### src/rtl/mem_arb_pkg.sv
// Shared definitions for the data-cache port arbiter.
//   state_t  : sequencer states
//   REQ_IF / REQ_DM : requester ids
//   FUNC3_LW : access size used for instruction fetches (full word)
package mem_arb_pkg;

  typedef enum logic [2:0] {
    S_IDLE  = 3'd0,
    S_ISSUE = 3'd1,
    S_CHECK = 3'd2,
    S_WAIT  = 3'd3,
    S_RESP  = 3'd4,
    S_DRAIN = 3'd5
  } state_t;

  localparam logic REQ_IF = 1'b0;
  localparam logic REQ_DM = 1'b1;

  localparam logic [2:0] FUNC3_LW = 3'b010;

endpackage

### src/rtl/mem_arb_prio.sv
// DM-priority selection with IF starvation protection.
// Ports:
//   clk, reset_n       : clock, asynchronous active-low reset
//   if_valid, dm_valid : pending requests from fetch and load/store
//   idle               : sequencer is in IDLE (grants only count there)
//   grant_fire         : a handshake happened this cycle
//   winner             : REQ_IF or REQ_DM, the port that may be granted
module mem_arb_prio
  import mem_arb_pkg::*;
#(
  parameter int IF_MAX_WAIT = 4
) (
  input  logic clk,
  input  logic reset_n,
  input  logic if_valid,
  input  logic dm_valid,
  input  logic idle,
  input  logic grant_fire,
  output logic winner
);

  localparam int SW = (IF_MAX_WAIT < 1) ? 1 : $clog2(IF_MAX_WAIT + 1);
  localparam logic [SW-1:0] STARVE_MAX = SW'(IF_MAX_WAIT);

  logic [SW-1:0] starve_cnt;
  logic          fire;

  assign fire = idle && grant_fire;

  // IF only wins when DM is absent or IF has waited through IF_MAX_WAIT DM grants.
  always_comb begin
    winner = REQ_DM;
    if (if_valid && (!dm_valid || (starve_cnt == STARVE_MAX))) begin
      winner = REQ_IF;
    end
  end

  // No saturation needed: at STARVE_MAX with IF pending, IF wins and clears it.
  always_ff @(posedge clk or negedge reset_n) begin
    if (!reset_n) begin
      starve_cnt <= '0;
    end else if (!if_valid) begin
      starve_cnt <= '0;
    end else if (fire) begin
      starve_cnt <= (winner == REQ_IF) ? '0 : starve_cnt + 1'b1;
    end
  end

endmodule

### src/rtl/mem_port_arbiter.sv
// Shares one data-cache port between instruction fetch (IF) and load/store (DM).
// One cache transaction at a time: IDLE -> ISSUE -> CHECK -> (WAIT) -> RESP,
// with DRAIN after a timeout until the cache releases busy.
// Ports:
//   clk, reset_n                       : clock, asynchronous active-low reset
//   if_req_* / if_addr / if_rsp_*      : fetch request/response (read-only, word)
//   dm_req_* / dm_addr/wdata/we/func3  : load/store request
//   dm_rsp_*                           : load/store response
//   cache_addr/wdata/we/func3          : request to the cache (we pulses once)
//   cache_rdata/hit/busy               : cache status and read data
//   hit_cnt / miss_cnt                 : wrapping performance counters
module mem_port_arbiter
  import mem_arb_pkg::*;
#(
  parameter int IF_MAX_WAIT = 4,
  parameter int TIMEOUT     = 64,
  parameter int CNT_W       = 32
) (
  input  logic             clk,
  input  logic             reset_n,
  input  logic             if_req_valid,
  output logic             if_req_ready,
  input  logic [31:0]      if_addr,
  output logic             if_rsp_valid,
  output logic [31:0]      if_rsp_data,
  output logic             if_rsp_err,
  input  logic             dm_req_valid,
  output logic             dm_req_ready,
  input  logic [31:0]      dm_addr,
  input  logic [31:0]      dm_wdata,
  input  logic             dm_we,
  input  logic [2:0]       dm_func3,
  output logic             dm_rsp_valid,
  output logic [31:0]      dm_rsp_data,
  output logic             dm_rsp_err,
  output logic [31:0]      cache_addr,
  output logic [31:0]      cache_wdata,
  output logic             cache_we,
  output logic [2:0]       cache_func3,
  input  logic [31:0]      cache_rdata,
  input  logic             cache_hit,
  input  logic             cache_busy,
  output logic [CNT_W-1:0] hit_cnt,
  output logic [CNT_W-1:0] miss_cnt
);

  localparam int WAIT_W = (TIMEOUT < 2) ? 1 : $clog2(TIMEOUT + 1);
  localparam logic [WAIT_W-1:0] WAIT_LAST = WAIT_W'(TIMEOUT - 1);

  state_t state, state_nxt;

  logic        winner, idle, if_fire, dm_fire, grant_fire;
  logic [31:0] sel_addr, sel_wdata;
  logic        sel_we, sel_misaligned;
  logic [2:0]  sel_func3;

  logic        req_id_p0, req_we_p0;
  logic [31:0] req_addr_p0, req_wdata_p0;
  logic [2:0]  req_func3_p0;
  logic [31:0] rsp_data_p1;
  logic        rsp_err_p1, timeout_p1;
  logic [WAIT_W-1:0] wait_cnt;

  assign idle = (state == S_IDLE);

  mem_arb_prio #(
    .IF_MAX_WAIT(IF_MAX_WAIT)
  ) u_prio (
    .clk       (clk),
    .reset_n   (reset_n),
    .if_valid  (if_req_valid),
    .dm_valid  (dm_req_valid),
    .idle      (idle),
    .grant_fire(grant_fire),
    .winner    (winner)
  );

  assign if_req_ready = idle && if_req_valid && (winner == REQ_IF);
  assign dm_req_ready = idle && dm_req_valid && (winner == REQ_DM);
  assign if_fire      = if_req_valid && if_req_ready;
  assign dm_fire      = dm_req_valid && dm_req_ready;
  assign grant_fire   = if_fire || dm_fire;

  // Fetches are presented to the cache as plain word loads.
  assign sel_addr       = (winner == REQ_DM) ? dm_addr  : if_addr;
  assign sel_wdata      = (winner == REQ_DM) ? dm_wdata : 32'd0;
  assign sel_we         = (winner == REQ_DM) ? dm_we    : 1'b0;
  assign sel_func3      = (winner == REQ_DM) ? dm_func3 : FUNC3_LW;
  assign sel_misaligned = (sel_addr[1:0] != 2'b00);

  // Cache request holds the latched values; only the write strobe pulses.
  assign cache_addr  = req_addr_p0;
  assign cache_wdata = req_wdata_p0;
  assign cache_func3 = req_func3_p0;

  always_ff @(posedge clk or negedge reset_n) begin
    if (!reset_n) begin
      state <= S_IDLE;
    end else begin
      state <= state_nxt;
    end
  end

  always_comb begin
    state_nxt    = state;
    cache_we     = 1'b0;
    if_rsp_valid = 1'b0;
    if_rsp_data  = 32'd0;
    if_rsp_err   = 1'b0;
    dm_rsp_valid = 1'b0;
    dm_rsp_data  = 32'd0;
    dm_rsp_err   = 1'b0;
    unique case (state)
      S_IDLE: begin
        if (grant_fire) begin
          state_nxt = sel_misaligned ? S_RESP : S_ISSUE;
        end
      end
      S_ISSUE: begin
        cache_we  = req_we_p0;
        state_nxt = S_CHECK;
      end
      S_CHECK: begin
        state_nxt = cache_busy ? S_WAIT : S_RESP;
      end
      S_WAIT: begin
        if (!cache_busy || (wait_cnt == WAIT_LAST)) begin
          state_nxt = S_RESP;
        end
      end
      S_RESP: begin
        if (req_id_p0 == REQ_IF) begin
          if_rsp_valid = 1'b1;
          if_rsp_data  = rsp_data_p1;
          if_rsp_err   = rsp_err_p1;
        end else begin
          dm_rsp_valid = 1'b1;
          dm_rsp_data  = rsp_data_p1;
          dm_rsp_err   = rsp_err_p1;
        end
        state_nxt = timeout_p1 ? S_DRAIN : S_IDLE;
      end
      S_DRAIN: begin
        if (!cache_busy) begin
          state_nxt = S_IDLE;
        end
      end
      default: state_nxt = S_IDLE;
    endcase
  end

  // rsp_data_p1 is cleared at the handshake and only written on a successful
  // capture, so every error response carries zero data.
  always_ff @(posedge clk or negedge reset_n) begin
    if (!reset_n) begin
      req_id_p0    <= REQ_IF;
      req_we_p0    <= 1'b0;
      req_addr_p0  <= '0;
      req_wdata_p0 <= '0;
      req_func3_p0 <= '0;
      rsp_data_p1  <= '0;
      rsp_err_p1   <= 1'b0;
      timeout_p1   <= 1'b0;
      wait_cnt     <= '0;
      hit_cnt      <= '0;
      miss_cnt     <= '0;
    end else begin
      unique case (state)
        // request latch
        S_IDLE: begin
          if (grant_fire) begin
            req_id_p0    <= winner;
            req_addr_p0  <= sel_addr;
            req_wdata_p0 <= sel_wdata;
            req_we_p0    <= sel_we;
            req_func3_p0 <= sel_func3;
            rsp_data_p1  <= '0;
            rsp_err_p1   <= sel_misaligned;
            timeout_p1   <= 1'b0;
          end
        end
        // cache status decode
        S_CHECK: begin
          wait_cnt <= '0;
          if (cache_hit) begin
            hit_cnt <= hit_cnt + 1'b1;
          end else if (cache_busy) begin
            miss_cnt <= miss_cnt + 1'b1;
          end
          if (!cache_busy) begin
            if (cache_hit) begin
              rsp_data_p1 <= cache_rdata;
            end else begin
              rsp_err_p1 <= 1'b1;
            end
          end
        end
        // completion capture
        S_WAIT: begin
          if (!cache_busy) begin
            rsp_data_p1 <= cache_rdata;
          end else begin
            if (wait_cnt == WAIT_LAST) begin
              rsp_err_p1 <= 1'b1;
              timeout_p1 <= 1'b1;
            end
            wait_cnt <= wait_cnt + 1'b1;
          end
        end
        default: ;
      endcase
    end
  end

endmodule

### config.mk
export PLATFORM = asap7
export DESIGN_NAME = mem_port_arbiter
export DESIGN_NICKNAME = d
export VERILOG_FILES = /design/src/rtl/mem_arb_pkg.sv /design/src/rtl/mem_arb_prio.sv /design/src/rtl/mem_port_arbiter.sv
export SDC_FILE = /design/constraint.sdc
export NUM_CORES = 1
export LEC_CHECK = 0
export BUFFER_PORTS_ARGS = -buffer_cell BUFx4_ASAP7_75t_R
export CAP_MARGIN = 20
export CORE_MARGIN = 0.5
export CORE_UTILIZATION = 48
export CORNER = WC
export CTS_CLUSTER_DIAMETER = 20
export DETAILED_ROUTE_END_ITERATION = 10
export GPL_TIMING_DRIVEN = 0
export PLACE_DENSITY = 0.79
export SYNTH_ARGS = -nofsm -noshare
export SYNTH_HDL_FRONTEND = slang
export SYNTH_HIERARCHICAL = 1
export SYNTH_MINIMUM_KEEP_SIZE = 0
export SYNTH_SLANG_ARGS = --single-unit
export TNS_END_PERCENT = 20
### constraint.sdc
# times in ps, capacitances in fF
create_clock -name clk -period 660 [get_ports clk]
set_input_delay 132 -clock clk [delete_from_list [all_inputs] [get_ports clk]]
set_output_delay 132 -clock clk [all_outputs]
set_load 1 [all_outputs]
==> After elaboration in Yosys (flattened, before gate mapping) <==
Index checks and enable logic that the tools add are counted.
{ "word_totals": {"regBits": 180, "latch_bits": 0, "ram_bits": 0, "rom_bits": 0, "in_bits": 138, "output_inout_bits": 202, "elab_cells": 104, "memories": 0} }
{ "classes": {"add_sub_neg": 4, "mul": 0, "n_div": 0, "n_lt_le_gt_ge": 0, "eq_ne": 17, "shifts": 0, "muxes": 43, "n_bitwise": 1, "reduce_logical": 26} }
{ "op_table": {"columns": ["cell", "n"], "rows": [
  ["$mux W32", 10],
  ["$pmux W32 S3", 1],
  ["$add A32 B1 Y32 const B", 2],
  ["$mux W3", 10],
  ["$pmux W3 S6", 1],
  ["$mux W1", 17],
  ["$ne A2 B2 Y1 const B", 8],
  ["$pmux W7 S2", 1],
  ["$eq A3 B3 Y1 const B", 3],
  ["$logic_and A1 B1 Y1", 8],
  ["$add A7 B1 Y7 const B", 1],
  ["$eq A7 B6 Y1 const B", 1],
  ["$mux W7", 1],
  ["$eq A3 B2 Y1 const B", 2],
  ["$reduce_and A2 Y1", 3],
  ["$reduce_and A3 Y1", 2],
  ["$reduce_and A6 Y1", 1],
  ["$reduce_bool A2 Y1", 3],
  ["$reduce_and A5 Y1", 1],
  ["$ne A2 B1 Y1 const B", 2],
  ["$reduce_and A4 Y1", 1],
  ["$add A3 B1 Y3 const B", 1],
  ["$eq A3 B1 Y1 const B", 1],
  ["$logic_not A3 Y1", 1],
  ["6 further kinds", 9]
]} }

==> Depth between registers and ports, before layout <==
Gate-level depths: netlist (run 1).
{ "depth": {"ltp_word": 10, "depth_mapped": 14, "depth_no_buf": 11} }

==> Hierarchy <==
Netlist (run 1), hierarchy kept.
{ "modules_own_cells": {"columns": ["module", "n_inst", "cells_each", "area_each_um2", "seq_area_each_um2"], "rows": [
  ["mem_port_arbiter", 1, 951, 134.165, 67.097],
  ["mem_arb_prio", 1, 25, 3.149, 1.137]
]} }

==> Worst setup path after synthesis (run 1) <==
Ideal clock, no wire load.
{ "synth_path": {"path_type": "register -> register", "startpoint": "register u_prio.starve_cnt[0]", "endpoint": "register u_prio.starve_cnt[2]", "setup_time_ps": 33.1, "arrival_ps": 633.8, "t_required_ps": 626.9, "path_slack_ps": -6.9, "stages_incl_launch_ff": 15, "path_buffers": 3, "synth_period_minus_slack_ps": 666.9, "path_cell_list": "DFFASRHQNx1 > INVx1 > OR3x1 > AO21x1 > INVx1 > AND3x1 > BUFx3 > NOR2x2 > INVx1 > BUFx3 > BUFx3 > AND2x4 > AND5x1 > OR4x1 > AND2x4"} }
{ "synth_via": {"elab_chain_len": 9, "elab_cells_between_ends": 15, "classes_between": "1 x add/sub; 2 x eq/ne; 4 x mux; 8 x reduce/logical"} }
{ "synth_lines": {"columns": ["item", "line_no", "source"], "rows": [
  ["start: declaration", "mem_arb_prio.sv:25", "logic [SW-1:0] starve_cnt;"],
  ["start signal: assignment", "mem_arb_prio.sv:45", "starve_cnt <= (winner == REQ_IF) ? '0 : starve_cnt + 1'b1;"],
  ["$eq A3 B3 Y1", "mem_arb_prio.sv:33", "if (if_valid && (!dm_valid || (starve_cnt == STARVE_MAX))) begin"],
  ["$logic_or A1 B1 Y1", "mem_arb_prio.sv:33", null],
  ["$logic_and A1 B1 Y1", "mem_arb_prio.sv:33", null],
  ["$mux W1", "mem_arb_prio.sv:33", null],
  ["named net winner", "mem_port_arbiter.sv:52", "logic winner, idle, if_fire, dm_fire, grant_fire;"],
  ["$logic_and A1 B1 Y1", "mem_port_arbiter.sv:79", "assign dm_req_ready = idle && dm_req_valid && (winner == REQ_DM);"],
  ["$logic_and A1 B1 Y1", "mem_port_arbiter.sv:81", "assign dm_fire = dm_req_valid && dm_req_ready;"],
  ["$logic_or A1 B1 Y1", "mem_port_arbiter.sv:82", "assign grant_fire = if_fire || dm_fire;"],
  ["named net grant_fire", "mem_port_arbiter.sv:52", null],
  ["$logic_and A1 B1 Y1", "mem_arb_prio.sv:28", "assign fire = idle && grant_fire;"],
  ["$ne A2 B1 Y1 (no source line)", null, null]
]} }
The timed path passes the listed nets, and every way through them passes these cells. The select of a mux whose other input is x is not followed.
A chain may end at the register's enable or synchronous reset.

==> Final worst setup path (run 1) <==
{ "layout_path": {"startpoint": "register state[1]", "endpoint": "output dm_rsp_data[20]"} }
{ "layout_via": {"elab_chain_len": 2} }
{ "layout_lines": {"columns": ["item", "line_no", "source"], "rows": [
  ["start: declaration", "mem_port_arbiter.sv:50", "state_t state, state_nxt;"],
  ["start signal: assignment", "mem_port_arbiter.sv:100", "state <= state_nxt;"],
  ["$eq A3 B3 Y1", "mem_port_arbiter.sv:113", "unique case (state)"],
  ["$mux W32", "mem_port_arbiter.sv:113", null],
  ["end: declaration", "mem_port_arbiter.sv:34", "output logic [31:0] dm_rsp_data,"]
]} }
No other way between the ends.

==> results by group, run 1 <==
Global routing
  – Pin count of the biggest net entering global routing: 69
  – Total Routing Usage GR: 0.119
  – First-pass GRT wire length: 4950 microns
  – Number of global-route vias before repair: 10.1k
  – GR Overflow Total: 0

Floorplanning
  – Die Ht: 17.9 microns
  – Total core area: 282 sq um
  – Die Width: 17.9 microns
  – Die ar.: 321 sq um
  – I/O pin count: 340
  – Rows: 62
  – Initial Util: 0.487

STA
  – Final setup viols: 0
  – TNS Setup: 0 ps
  – Final min period: 637 ps
  – Count of pins over their slew limit: 0
  – Slew margin rel.: 0.513
  – Fin crit share: 0.965
  – Maximum clock rate: 1570 MHz
  – Clock Skew: 10.3 ps
  – Final Hold Viols: 0
  – RSZ-0062 raised after global routing: yes
  – Slew @ Worst Pin: 156 ps

Yosys
  – Post-synth cell types: 34
  – Post-synthesis sequential area ratio: 0.497
  – Area share of the largest cell type after synthesis: 0.497
  – Syn_area_per_cell: 0.141 sq um
  – Most frequent cell after synthesis: INVx1
  – Top FF cell, synth: DFFASRHQNx1
  – Yosys warnings: 33
  – Top post-synthesis cells by count: INVx1 (219), DFFASRHQNx1 (180), NOR2x1 (82), AO21x1 (56), XNOR2x2 (54)
  – Synth Instances: 976
  – Flops & latches, synth: 180
  – Largest cells by area after synthesis: DFFASRHQNx1 (50%), INVx1 (7.0%), XNOR2x2 (6.3%), NOR2x1 (5.2%), AO21x1 (3.6%)
  – Post-synth top area cell: DFFASRHQNx1
  – Asr flop ratio synth: 1.00
  – Syn Std Cell Area: 137 sq um

Final layout
  – # nets final: 1658
  – Layout cell share with drive strength beyond 1: 0.366
  – Synthesis-to-finish area growth: 39.4%
  – Final Instance Area: 191 sq um
  – ANT cells: 0

CTS
  – Clock Sinks: 180
  – CTS tree: built
  – H-tree levels: 4
  – Worst skew pair latency: 127 ps
  – CTS Buf Count: 17
  – Root Buffer: BUFx4
  – Hold Buf Count CTS: 0
  – Max Root-Sink Buffers: 2
  – Clk slew on worst S/H paths: 27 ps

Detailed routing
  – Routed Antenna Nets: 0
  – DR pass1 iterations: 3
  – Iter 0 DRT Violations: 217
  – DRT M2 WL: 1110 microns
  – Final wirelength: 3110 microns
  – Post-route DRC: 0
  – M3 routed WL: 1490 microns
  – Routed vias/inst: 6.45
  – Routed wl M4: 355 microns
  – Routed via count: 10.7k
  – Avg WL per Cell: 1.88 microns

Power
  – PD cells: 5480 nW/um^2
  – Comb power frac: 0.420
  – Internal power: 0.000683 W
  – Net Sw Power: 0.000364 W
  – LEAKAGE: 2180 nW
  – Clock power share: 0.204
  – VDD IR max: 2.23 mV
  – Switch share: 0.347
  – Sequential Power Share: 0.376

Placed design
  – Post-DP Area: 184 sq um
  – Port bufs: 339
  – Routability cong.: 0.569
  – Hpwl dp: 2440 microns

Critical path
  – Critical path endpoint category: primary output
  – Largest fanout on the critical path: 10
  – Startpoint types: flop
  – Crit path DAT: 505 ps
  – Worst endpoint required time: 528 ps
  – Kind of critical path: flop to primary output

Worst hold path
  – Worst hold path type: input pin to async pin

Outcome
  – Status: completed

Flow run
  – Max_cap viols: 0
==> power by group through the flow <==
stage	Sequential, W	Combinational [W]	Clock [W]
5_1_grt	0.000400	0.000464	0.000224
3_3_place_gp	0.000401	0.000424	0
3_5_place_dp	0.000402	0.000430	0
6_report	0.000395	0.000441	0.000214
2_1_floorplan	0.000392	0.000258	0
4_1_cts	0.000396	0.000435	0.000216
==> registers in the layout, summed over array words and instances (netlist names) <==
| signal | flops |
|---|---|
| cache_func3 | 3 |
| rsp_data_p1 | 32 |
| wait_cnt | 7 |
| req_we_p0 | 1 |
| miss_cnt | 32 |
| u_prio/starve_cnt | 3 |
| rsp_err_p1 | 1 |
| cache_addr | 32 |
| hit_cnt | 32 |
| timeout_p1 | 1 |
| state | 3 |
| req_id_p0 | 1 |
| cache_wdata | 32 |
==> what timing repair did <==
item | 4_1_cts | 5_1_grt
cloned | 0 | 0
setup buffers | 3 | 5
gates resized for setup | 13 | 15
endpoints found under the setup margin | 64 | 62
==> final timing paths <==
| kind | slack, ps | startpoint | depth (start not counted) | to |
|---|---|---|---|---|
| setup / recovery | 23 | state[1]$_DFFE_PN0P_ | 7 | dm_rsp_data[20] |
| hold / removal | 9 | reset_n | 1 | miss_cnt[16]$_DFFE_PN0P_ |
| setup reg to reg | 27 | u_prio/starve_cnt[0]$_DFFE_PN0P_ | 13 | u_prio/starve_cnt[2]$_DFFE_PN0P_ |
| hold reg to reg | 82 | cache_addr[18]$_DFFE_PN0P_ | 1 | cache_addr[18]$_DFFE_PN0P_ |
| max in group asynchronous | 497 | reset_n | 2 | hit_cnt[29]$_DFFE_PN0P_ |
| min in group clk | 47 | dm_wdata[15] | 2 | cache_wdata[15]$_DFFE_PN0P_ |
==> through the flow <==
stage / util / hold slack (ps) / cells / total power (W) / setup slack [ps]
6_report: 0.679 / 8.97 / 1657 / 0.00105 / 23.1
5_1_grt: 0.679 / 2.75 / 1657 / 0.00109 / -0.672
4_1_cts: 0.675 / 9.70 / 1652 / 0.00105 / -6.72
3_5_place_dp: 0.653 / 83.6 / 1619 / 0.000832 / -81.8
3_3_place_gp: 0.650 / 82.8 / 1617 / 0.000825 / -76.8
2_1_floorplan: - / 80.7 / 1154 / 0.000650 / 3.48
==> cells in the final DEF, fill, tap and decap left out, drive strengths merged <==
cell type	Yosys	layout
OA22	1	1
AO21	56	56
AND5	2	2
AO22	22	22
AND2	9	9
XNOR2	61	61
INV	219	227
BUF	55	424
OR4	31	31
AOI21	32	32
NOR2	83	83
DFFASRHQN	180	180
AO32	4	4
TIEHI	2	180
OR3	38	38
OA21	8	8
OAI21	10	10
CKINVDC	0	2
AND3	54	54
NAND2	41	41
OR2	8	8
AOI211	1	1
AND4	8	8
OA211	35	35
OR5	14	14
XOR2	1	1
AO221	1	1
==> final cells by class <==
cell class / count / area (sq um)
plain buffers: 53 / 4.80
clock buffers: 22 / 4.30
clock inverters: 10 / 1.49
fillers: 1509 / 90.6
inverters: 219 / 9.65
multi-input cells: 520 / 55.3
flip-flops and latches: 180 / 68.2
well taps: 124 / 3.62
tie cells: 180 / 7.87
repair buffers: 349 / 36.1
==> worst max-delay path, cell delays in order (launching register included) <==
cell and delay (ps):
DFFASRHQNx1 95, BUFx6f 41, INVx2 24, OR4x1 61, BUFx2 52, BUFx6f 47
NOR2x1 18, BUFx4 37
==> kinds of logic (layout without fill, tap and decap cells) <==
kind of cell | after synthesis | after routing | synth area share
compound gates | 170 | 170 | 0.135
buf+inv | 274 | 653 | 0.101
simple gates | 288 | 288 | 0.193
flops | 180 | 180 | 0.497
xor+xnor | 62 | 62 | 0.0732
other cells | 2 | 180 | 0.000637
==> layer usage <==
metal  vias up  part of all wire  global-route usage
M1        4018                 -                   -
M2        5712              0.36               0.269
M3         760              0.48               0.231
M4         201              0.11              0.0458
M5           0             0.052              0.0397
M6           0                 0                   0
M7           -                 0                   0
Power figures use the tool's default switching activity.
==> run 2, diff against run 1 <==
--- a/config.mk
+++ b/config.mk
@@ -14,6 +14,8 @@
 export DETAILED_ROUTE_END_ITERATION = 10
 export GPL_TIMING_DRIVEN = 0
 export PLACE_DENSITY = 0.79
+export SETUP_SLACK_MARGIN = 50.0
+export SLEW_MARGIN = 20
 export SYNTH_ARGS = -nofsm -noshare
 export SYNTH_HDL_FRONTEND = slang
 export SYNTH_HIERARCHICAL = 1
==> constraint.sdc (replaced) <==
# times in ps, capacitances in fF
create_clock -name clk -period 530 [get_ports clk]
set_input_delay 106 -clock clk [delete_from_list [all_inputs] [get_ports clk]]
set_output_delay 106 -clock clk [all_outputs]
set_load 1 [all_outputs]
==> run 2 against run 1 <==
The run now ends with setup timing unresolved. Flip-flop and latch count did not move. Core utilization rose by 3.9 points. Count of clock-buffer cells in the layout fell by 4. First-iteration DRC count fell by 15%. Critical endpoint is now if_rsp_data[13]. Power rose by 34%. Largest cell class unchanged. Clock skew fell by 0.62 ps. Final cell count rose by 2.4%. Via count rose by 1.9%.
==> results by group, run 2 (synthesis gave the netlist of run 1 again) <==
Outcome
  – Status: complete, but fails checks
  – Failing checks: setup timing

Floorplanning
  – Die ar.: 321 sq um (unchanged)
  – Die Ht: 17.9 microns (unchanged)
  – Die Width: 17.9 microns (unchanged)
  – I/O pin count: 340 (unchanged)
  – Initial Util: 0.487 (unchanged)
  – Rows: 62 (unchanged)
  – Total core area: 282 sq um (unchanged)

Final layout
  – Most frequent cells in the layout: BUFx4 (285), INVx1 (212), DFFASRHQNx1 (180), TIEHIx1 (180), BUFx6f (57)
  – Filler cells: 1384 (-8.3%)
  – Layout cell share with drive strength beyond 1: 0.405 (+0.0393)
  – Synthesis-to-finish area growth: 47.3%
  – Commonest non-fill, non-tap cell in the layout: BUFx4
  – # nets final: 1697 (+2.4%)
  – Post-layout util: 0.717 (+0.0387)
  – ANT cells: 0 (unchanged)
  – Final Instance Area: 202 sq um (+5.7%)

Detailed routing
  – Routed Antenna Nets: 0 (unchanged)
  – Post-route DRC: 0 (unchanged)
  – Routed vias/inst: 6.43 (-0.40%)
  – Iter 0 DRT Violations: 184 (-15%)
  – Routed via count: 10.9k (+1.9%)
  – Avg WL per Cell: 1.87 microns (-0.32%)
  – Final wirelength: 3180 microns (+2.0%)
  – DR pass1 iterations: 4 (+1)

Placed design
  – Setup WS pre-CTS: -123 ps (-41.3 ps)
  – Port bufs: 339 (unchanged)
  – Routability cong.: 0.563 (-1.1%)
  – Post-DP Area: 185 sq um (+0.46%)
  – Hpwl dp: 2370 microns (-2.9%)

CTS
  – Worst skew pair latency: 127 ps (about the same)
  – Clock Sinks: 180 (unchanged)
  – CTS Buf Count: 17 (unchanged)
  – CTS tree: built
  – Root Buffer: BUFx4
  – Clk slew on worst S/H paths: 27 ps (about the same)
  – H-tree levels: 4 (unchanged)
  – Max Root-Sink Buffers: 2 (unchanged)

Critical path
  – Crit-path cells: BUFx6f, OR4x1, BUFx6f, BUFx6f, BUFx12f, NOR2x2, BUFx6f
  – Critical path endpoint category: primary output
  – Worst endpoint required time: 424 ps (-104 ps)
  – Largest fanout on the critical path: 7 (-3)
  – Crit-path max cell delay: 103 ps (+7 ps)
  – Slowest stage cell, crit path: DFFASRHQNx1
  – Most frequent CP cell: BUFx6f
  – Kind of critical path: flop to primary output
  – Startpoint types: flop
  – R2r worst-path depth: 8 (-5)
  – Crit path DAT: 474 ps (-31 ps)

STA
  – Clock Skew: 9.68 ps (-0.618 ps)
  – TNS Setup: -3577 ps (-3577 ps)
  – Fin crit share: 1.09
  – Slew margin rel.: 0.555 (+0.0418)
  – RSZ-0062 raised after global routing: yes
  – Count of pins over their slew limit: 0 (unchanged)
  – Final min period: 580 ps
  – Final Hold Viols: 0 (unchanged)
  – Final WS setup: -50.2 ps (-73.4 ps)
  – Maximum clock rate: 1720 MHz
  – Slew @ Worst Pin: 142 ps (-13.4 ps)
  – Final setup viols: 147 (+147)

Power
  – LEAKAGE: 2480 nW (+14%)
  – VDD IR max: 2.79 mV (+26%)
  – PD cells: 6940 nW/um^2 (+27%)

Worst hold path
  – Worst hold path type: input pin to flop
  – Hold depth: 2

Flow run
  – Max_cap viols: 0 (unchanged)

Global routing
  – Pin count of the biggest net entering global routing: 70 (+1.4%)
  – Total Routing Usage GR: 0.119 (+0.000235)
  – GR Overflow Total: 0 (unchanged)
  – First-pass GRT wire length: 4970 microns (+0.44%)
  – Number of global-route vias before repair: 10.3k (+1.9%)
[run 2: cell count changes in the layout (fill, tap and decap cells not counted), moves of 2 or more]
cell | before | now
BUFx12f | 0 | 16
BUFx6f | 11 | 57
BUFx4f | 1 | 20
BUFx8 | 4 | 1
NOR2x2 | 1 | 34
NOR2x1 | 82 | 49
BUFx3 | 6 | 17
BUFx4 | 339 | 285
INVx6 | 2 | 4
INVx1 | 214 | 212
INVx5 | 3 | 1
INVx3 | 1 | 7
[run 2: critical path, delay by kind of cell (launching register included)]
family | cells | cell delay (ps)
and+or+nand+nor | 2 | 77
buffers and inverters | 5 | 163
DFF | 1 | 103
[run 2: power breakdown]
group | internal (W) | total, W | switching (W)
combinational | 0.000368 | 0.000654 | 0.000284
sequential | 0.000415 | 0.000499 | 0.0000830
clock | 0.000123 | 0.000251 | 0.000128
[run 2: layout make-up]
cell class | count | area, sq um | area share
tap | 124 | 3.62 | 0.0179
buffer | 55 | 7.00 | 0.0346
timing repair buffer | 386 | 42.6 | 0.211
multi-input combinational | 520 | 57.4 | 0.284
tie | 180 | 7.87 | 0.0389
inverter | 219 | 9.75 | 0.0482
clock buffer | 18 | 3.54 | 0.0175
clock inverter | 14 | 2.26 | 0.0112
sequential | 180 | 68.2 | 0.337
[run 2: final timing paths]
kind,endpoint,start,slack [ps]
setup / recovery,if_rsp_data[13],state[2]$_DFFE_PN0P_,-50
hold / removal,cache_wdata[5]$_DFFE_PN0P_,dm_wdata[5],20
setup reg to reg,hit_cnt[29]$_DFFE_PN0P_,state[2]$_DFFE_PN0P_,-34
hold reg to reg,cache_addr[3]$_DFFE_PN0P_,cache_addr[3]$_DFFE_PN0P_,82
max in group asynchronous,miss_cnt[13]$_DFFE_PN0P_,reset_n,348
min in group asynchronous,hit_cnt[18]$_DFFE_PN0P_,reset_n,24
[run 2: what timing repair did]
item / in CTS / in global routing
setup buffers: 25 / 11
cloned: 4 / 3
setup endpoints to repair: 214 / 209
pin swaps: 27 / 32
hold buffers: 1 / 1
gates resized for setup: 174 / 57
endpoints found under the hold margin: 50 / 3
[run 2: through the flow]
| stage | cells | hold slack (ps) | total power [W] |
|---|---|---|---|
| after global placement | 1617 | 83.2 | 0.00103 |
| after global routing | 1696 | 11.7 | 0.00145 |
| after floorplan | 1154 | 77.8 | 0.000817 |
| after detailed placement | 1619 | 83.8 | 0.00104 |
| after CTS | 1681 | 3.75 | 0.00137 |
| final | 1696 | 20.3 | 0.00140 |
[run 2: routing by layer]
layer	share of wire	global-route usage	wire length (microns)
M4	0.12	0.0455	384
M3	0.47	0.228	1500
M7	0	0	0
M2	0.35	0.273	1130
M5	0.051	0.0415	161
M6	0	0	0
==> run 3, diff against run 2 <==
--- a/config.mk
+++ b/config.mk
@@ -5,15 +5,16 @@
 export SDC_FILE = /design/constraint.sdc
 export NUM_CORES = 1
 export LEC_CHECK = 0
+export ABC_AREA = 1
 export BUFFER_PORTS_ARGS = -buffer_cell BUFx4_ASAP7_75t_R
 export CAP_MARGIN = 20
 export CORE_MARGIN = 0.5
-export CORE_UTILIZATION = 48
+export CORE_UTILIZATION = 54
 export CORNER = WC
 export CTS_CLUSTER_DIAMETER = 20
 export DETAILED_ROUTE_END_ITERATION = 10
 export GPL_TIMING_DRIVEN = 0
-export PLACE_DENSITY = 0.79
+export PLACE_DENSITY = 0.82
 export SETUP_SLACK_MARGIN = 50.0
 export SLEW_MARGIN = 20
 export SYNTH_ARGS = -nofsm -noshare
==> constraint.sdc (replaced) <==
# times in ps, capacitances in fF
create_clock -name clk -period 570 [get_ports clk]
set_input_delay 114 -clock clk [delete_from_list [all_inputs] [get_ports clk]]
set_output_delay 114 -clock clk [all_outputs]
set_load 1 [all_outputs]
==> run 3 against run 2 <==
The flow still finishes with violations (setup timing). Count of clock-buffer cells in the layout is 7 higher. Cell area is 7.7% higher. Clock skew is 1.1 ps lower. Critical endpoint is now dm_rsp_data[30]. Largest cell class is now multi-input gates. Highest routed layer unchanged.
==> results by group, run 3 <==
Outcome
  – Status: complete, but fails checks
  – Failing checks: setup timing

Floorplanning
  – Die Width: 18.2 microns (+1.6%)
  – I/O pin count: 340 (unchanged)
  – Initial Util: 0.548 (+0.0616)
  – Rows: 63 (+1.6%)
  – Die Ht: 18.2 microns (+1.6%)
  – Die ar.: 331 sq um (+3.2%)
  – Total core area: 291 sq um (+3.2%)

Final layout
  – Layout cell share with drive strength beyond 1: 0.381 (-0.0240)
  – Post-layout util: 0.748 (+0.0310)
  – Synthesis-to-finish area growth: 36.4%
  – Filler cells: 1542 (+11%)
  – Commonest non-fill, non-tap cell in the layout: BUFx4
  – # nets final: 1928 (+14%)
  – ANT cells: 0 (unchanged)
  – Multi-input logic area: 78.5 sq um (+37%)
  – Reg area: 68.2 sq um (unchanged)
  – Final Instance Area: 218 sq um (+7.7%)
  – Most frequent cells in the layout: BUFx4 (303), INVx1 (220), DFFASRHQNx1 (180), TIEHIx1 (180)

Critical path
  – Kind of critical path: flop to primary output
  – Slowest stage cell, crit path: DFFASRHQNx1
  – Crit-path cells: BUFx6f, OR3x2, NOR2x2, BUFx6f, AND2x4, BUFx6f
  – Startpoint types: flop
  – Critical path endpoint category: primary output
  – Crit path buf inv count: 3 (-2)
  – CP top delay family: simple AND/OR/NAND/NOR gates
  – Worst endpoint required time: 456 ps (+32 ps)
  – Most frequent CP cell: BUFx6f
  – Crit path DAT: 484 ps (+10 ps)
  – Largest fanout on the critical path: 6 (-1)
  – R2r worst-path depth: 14 (+6)
  – FF-to-FF setup slack: -9 ps (+25 ps)
  – Worst R2R End: u_prio/starve_cnt[2]$_DFFE_PN0P_
  – RR Startpoint: state[2]$_DFFE_PN0P_
  – Crit-path max cell delay: 101 ps (about the same)

Placed design
  – Port bufs: 338 (-0.29%)
  – Post-DP Area: 207 sq um (+12%)
  – Routability cong.: 0.586 (+4.1%)
  – Hpwl dp: 2820 microns (+19%)
  – Setup WS pre-CTS: -28.8 ps (+94.2 ps)

STA
  – Slew margin rel.: 0.510 (-0.0456)
  – Count of pins over their slew limit: 0 (unchanged)
  – Final min period: 598 ps
  – Final Hold Viols: 0 (unchanged)
  – Maximum clock rate: 1670 MHz
  – Final setup viols: 70 (-52%)
  – TNS Setup: -1545 ps (+2032 ps)
  – Clock Skew: 8.61 ps (-1.06 ps)
  – Slew @ Worst Pin: 157 ps (+14.6 ps)
  – Final WS setup: -28.3 ps (+22.0 ps)
  – RSZ-0062 raised after global routing: yes
  – Fin crit share: 1.05

Power
  – LEAKAGE: 2860 nW (+15%)
  – PD cells: 6070 nW/um^2 (-13%)
  – Power Total: 0.00132 W (-5.8%)
  – VDD IR max: 2.65 mV (-5.0%)

Yosys
  – Most frequent cell after synthesis: INVx1
  – Post-synth top area cell: DFFASRHQNx1
  – Asr flop ratio synth: 1.00 (unchanged)
  – Top post-synthesis cells by count: INVx1 (224), DFFASRHQNx1 (180), AND2x2 (153), NAND2x1 (124), NOR2x1 (114)
  – Area share of the largest cell type after synthesis: 0.427 (-0.0697)
  – Syn_area_per_cell: 0.129 sq um (-8.2%)
  – Largest cells by area after synthesis: DFFASRHQNx1 (43%), AND2x2 (8.4%), NAND2x1 (6.8%), NOR2x1 (6.2%), INVx1 (6.1%)
  – Syn Std Cell Area: 160 sq um (+16%)
  – Post-synth cell types: 33 (-2.9%)
  – Post-synthesis sequential area ratio: 0.427 (-0.0697)
  – Synth Instances: 1237 (+27%)
  – Flops & latches, synth: 180 (unchanged)
  – Top FF cell, synth: DFFASRHQNx1
  – Yosys warnings: 33 (unchanged)

Global routing
  – Pin count of the biggest net entering global routing: 68 (-2.9%)
  – First-pass GRT wire length: 5640 microns (+13%)
  – Total Routing Usage GR: 0.134 (+0.0148)
  – Number of global-route vias before repair: 11.6k (+13%)
  – GR Overflow Total: 0 (unchanged)

CTS
  – H-tree levels: 4 (unchanged)
  – Clock Sinks: 180 (unchanged)
  – Max Root-Sink Buffers: 2 (unchanged)
  – Root Buffer: BUFx4
  – Clk slew on worst S/H paths: 26 ps (about the same)
  – Worst skew pair latency: 128 ps (about the same)
  – CTS Buf Count: 17 (unchanged)
  – CTS tree: built

Detailed routing
  – Iter 0 DRT Violations: 181 (-1.6%)
  – Routed vias/inst: 6.32 (-1.6%)
  – Final wirelength: 3560 microns (+12%)
  – Avg WL per Cell: 1.85 microns (-1.3%)
  – Routed via count: 12.2k (+12%)
  – Routed Antenna Nets: 0 (unchanged)
  – Post-route DRC: 0 (unchanged)
  – DR pass1 iterations: 4 (unchanged)

Flow run
  – Max_cap viols: 0 (unchanged)

Worst hold path
  – Worst hold path type: input pin to async pin
-- run 3: routing by layer --
metal / global-route usage / vias to the layer above / wire (microns)
M7: 0 / - / 0
M5: 0.0371 / 0 / 142
M3: 0.263 / 863 / 1710
M2: 0.301 / 6418 / 1240
M6: 0 / 0 / 0
M4: 0.0599 / 195 / 471
M1: - / 4712 / -
-- run 3: through the flow --
stage          hold WS, ps  instances
3_3_place_gp          81.7       1879
3_5_place_dp          82.2       1881
2_1_floorplan         78.5       1415
6_report              18.4       1928
5_1_grt               12.4       1928
4_1_cts               17.5       1927
-- run 3: worst max path at each step --
| stage | startpoint | endpoint | cells past startpoint |
|---|---|---|---|
| after floorplan | u_prio/starve_cnt[1]$_DFFE_PN0P_ | u_prio/starve_cnt[2]$_DFFE_PN0P_ | 15 |
| final | state[2]$_DFFE_PN0P_ | dm_rsp_data[30] | 6 |
| after global routing | state[2]$_DFFE_PN0P_ | dm_rsp_data[29] | 6 |
| after CTS | state[2]$_DFFE_PN0P_ | dm_rsp_data[26] | 6 |
| after detailed placement | u_prio/starve_cnt[0]$_DFFE_PN0P_ | u_prio/starve_cnt[1]$_DFFE_PN0P_ | 15 |
| after global placement | u_prio/starve_cnt[0]$_DFFE_PN0P_ | u_prio/starve_cnt[2]$_DFFE_PN0P_ | 15 |
-- run 3: worst register-to-register path: cells and delay by family, from the launching register on --
kind	cells	stage delay, ps
compound gates	2	55
buf+inv	7	199
flops	1	101
simple gates	5	191
-- run 3: area by class of cell --
cell class / instances / share of cell area
Tie cell: 180 / 0.0361
Inverter: 230 / 0.0472
Buffer: 67 / 0.0283
Clock inverter: 6 / 0.00234
Tap cell: 126 / 0.0169
Clock buffer: 25 / 0.0204
Multi-Input combinational cell: 759 / 0.360
Sequential cell: 180 / 0.313
Timing Repair Buffer: 355 / 0.175
-- run 3: cells by family after synthesis --
kind of cell | share of synthesized area
buf+inv | 0.0951
flops | 0.427
simple gates | 0.296
compound gates | 0.131
other cells | 0.000548
xor+xnor | 0.0502
-- run 3: timing repair --
| action | in CTS | in global routing |
|---|---|---|
| setup buffers | 10 | 1 |
| hold endpoints to repair | 59 | 0 |
| pin swaps | 9 | 5 |
| setup endpoints to repair | 174 | 119 |
| hold buffers | 1 | 0 |
| cloned | 4 | 0 |
| resized for setup | 141 | 6 |
-- run 3: report_power, final --
part	switching, W	internal, W
combinational	0.000319	0.000338
sequential	0.0000531	0.000376
clock	0.000106	0.000128
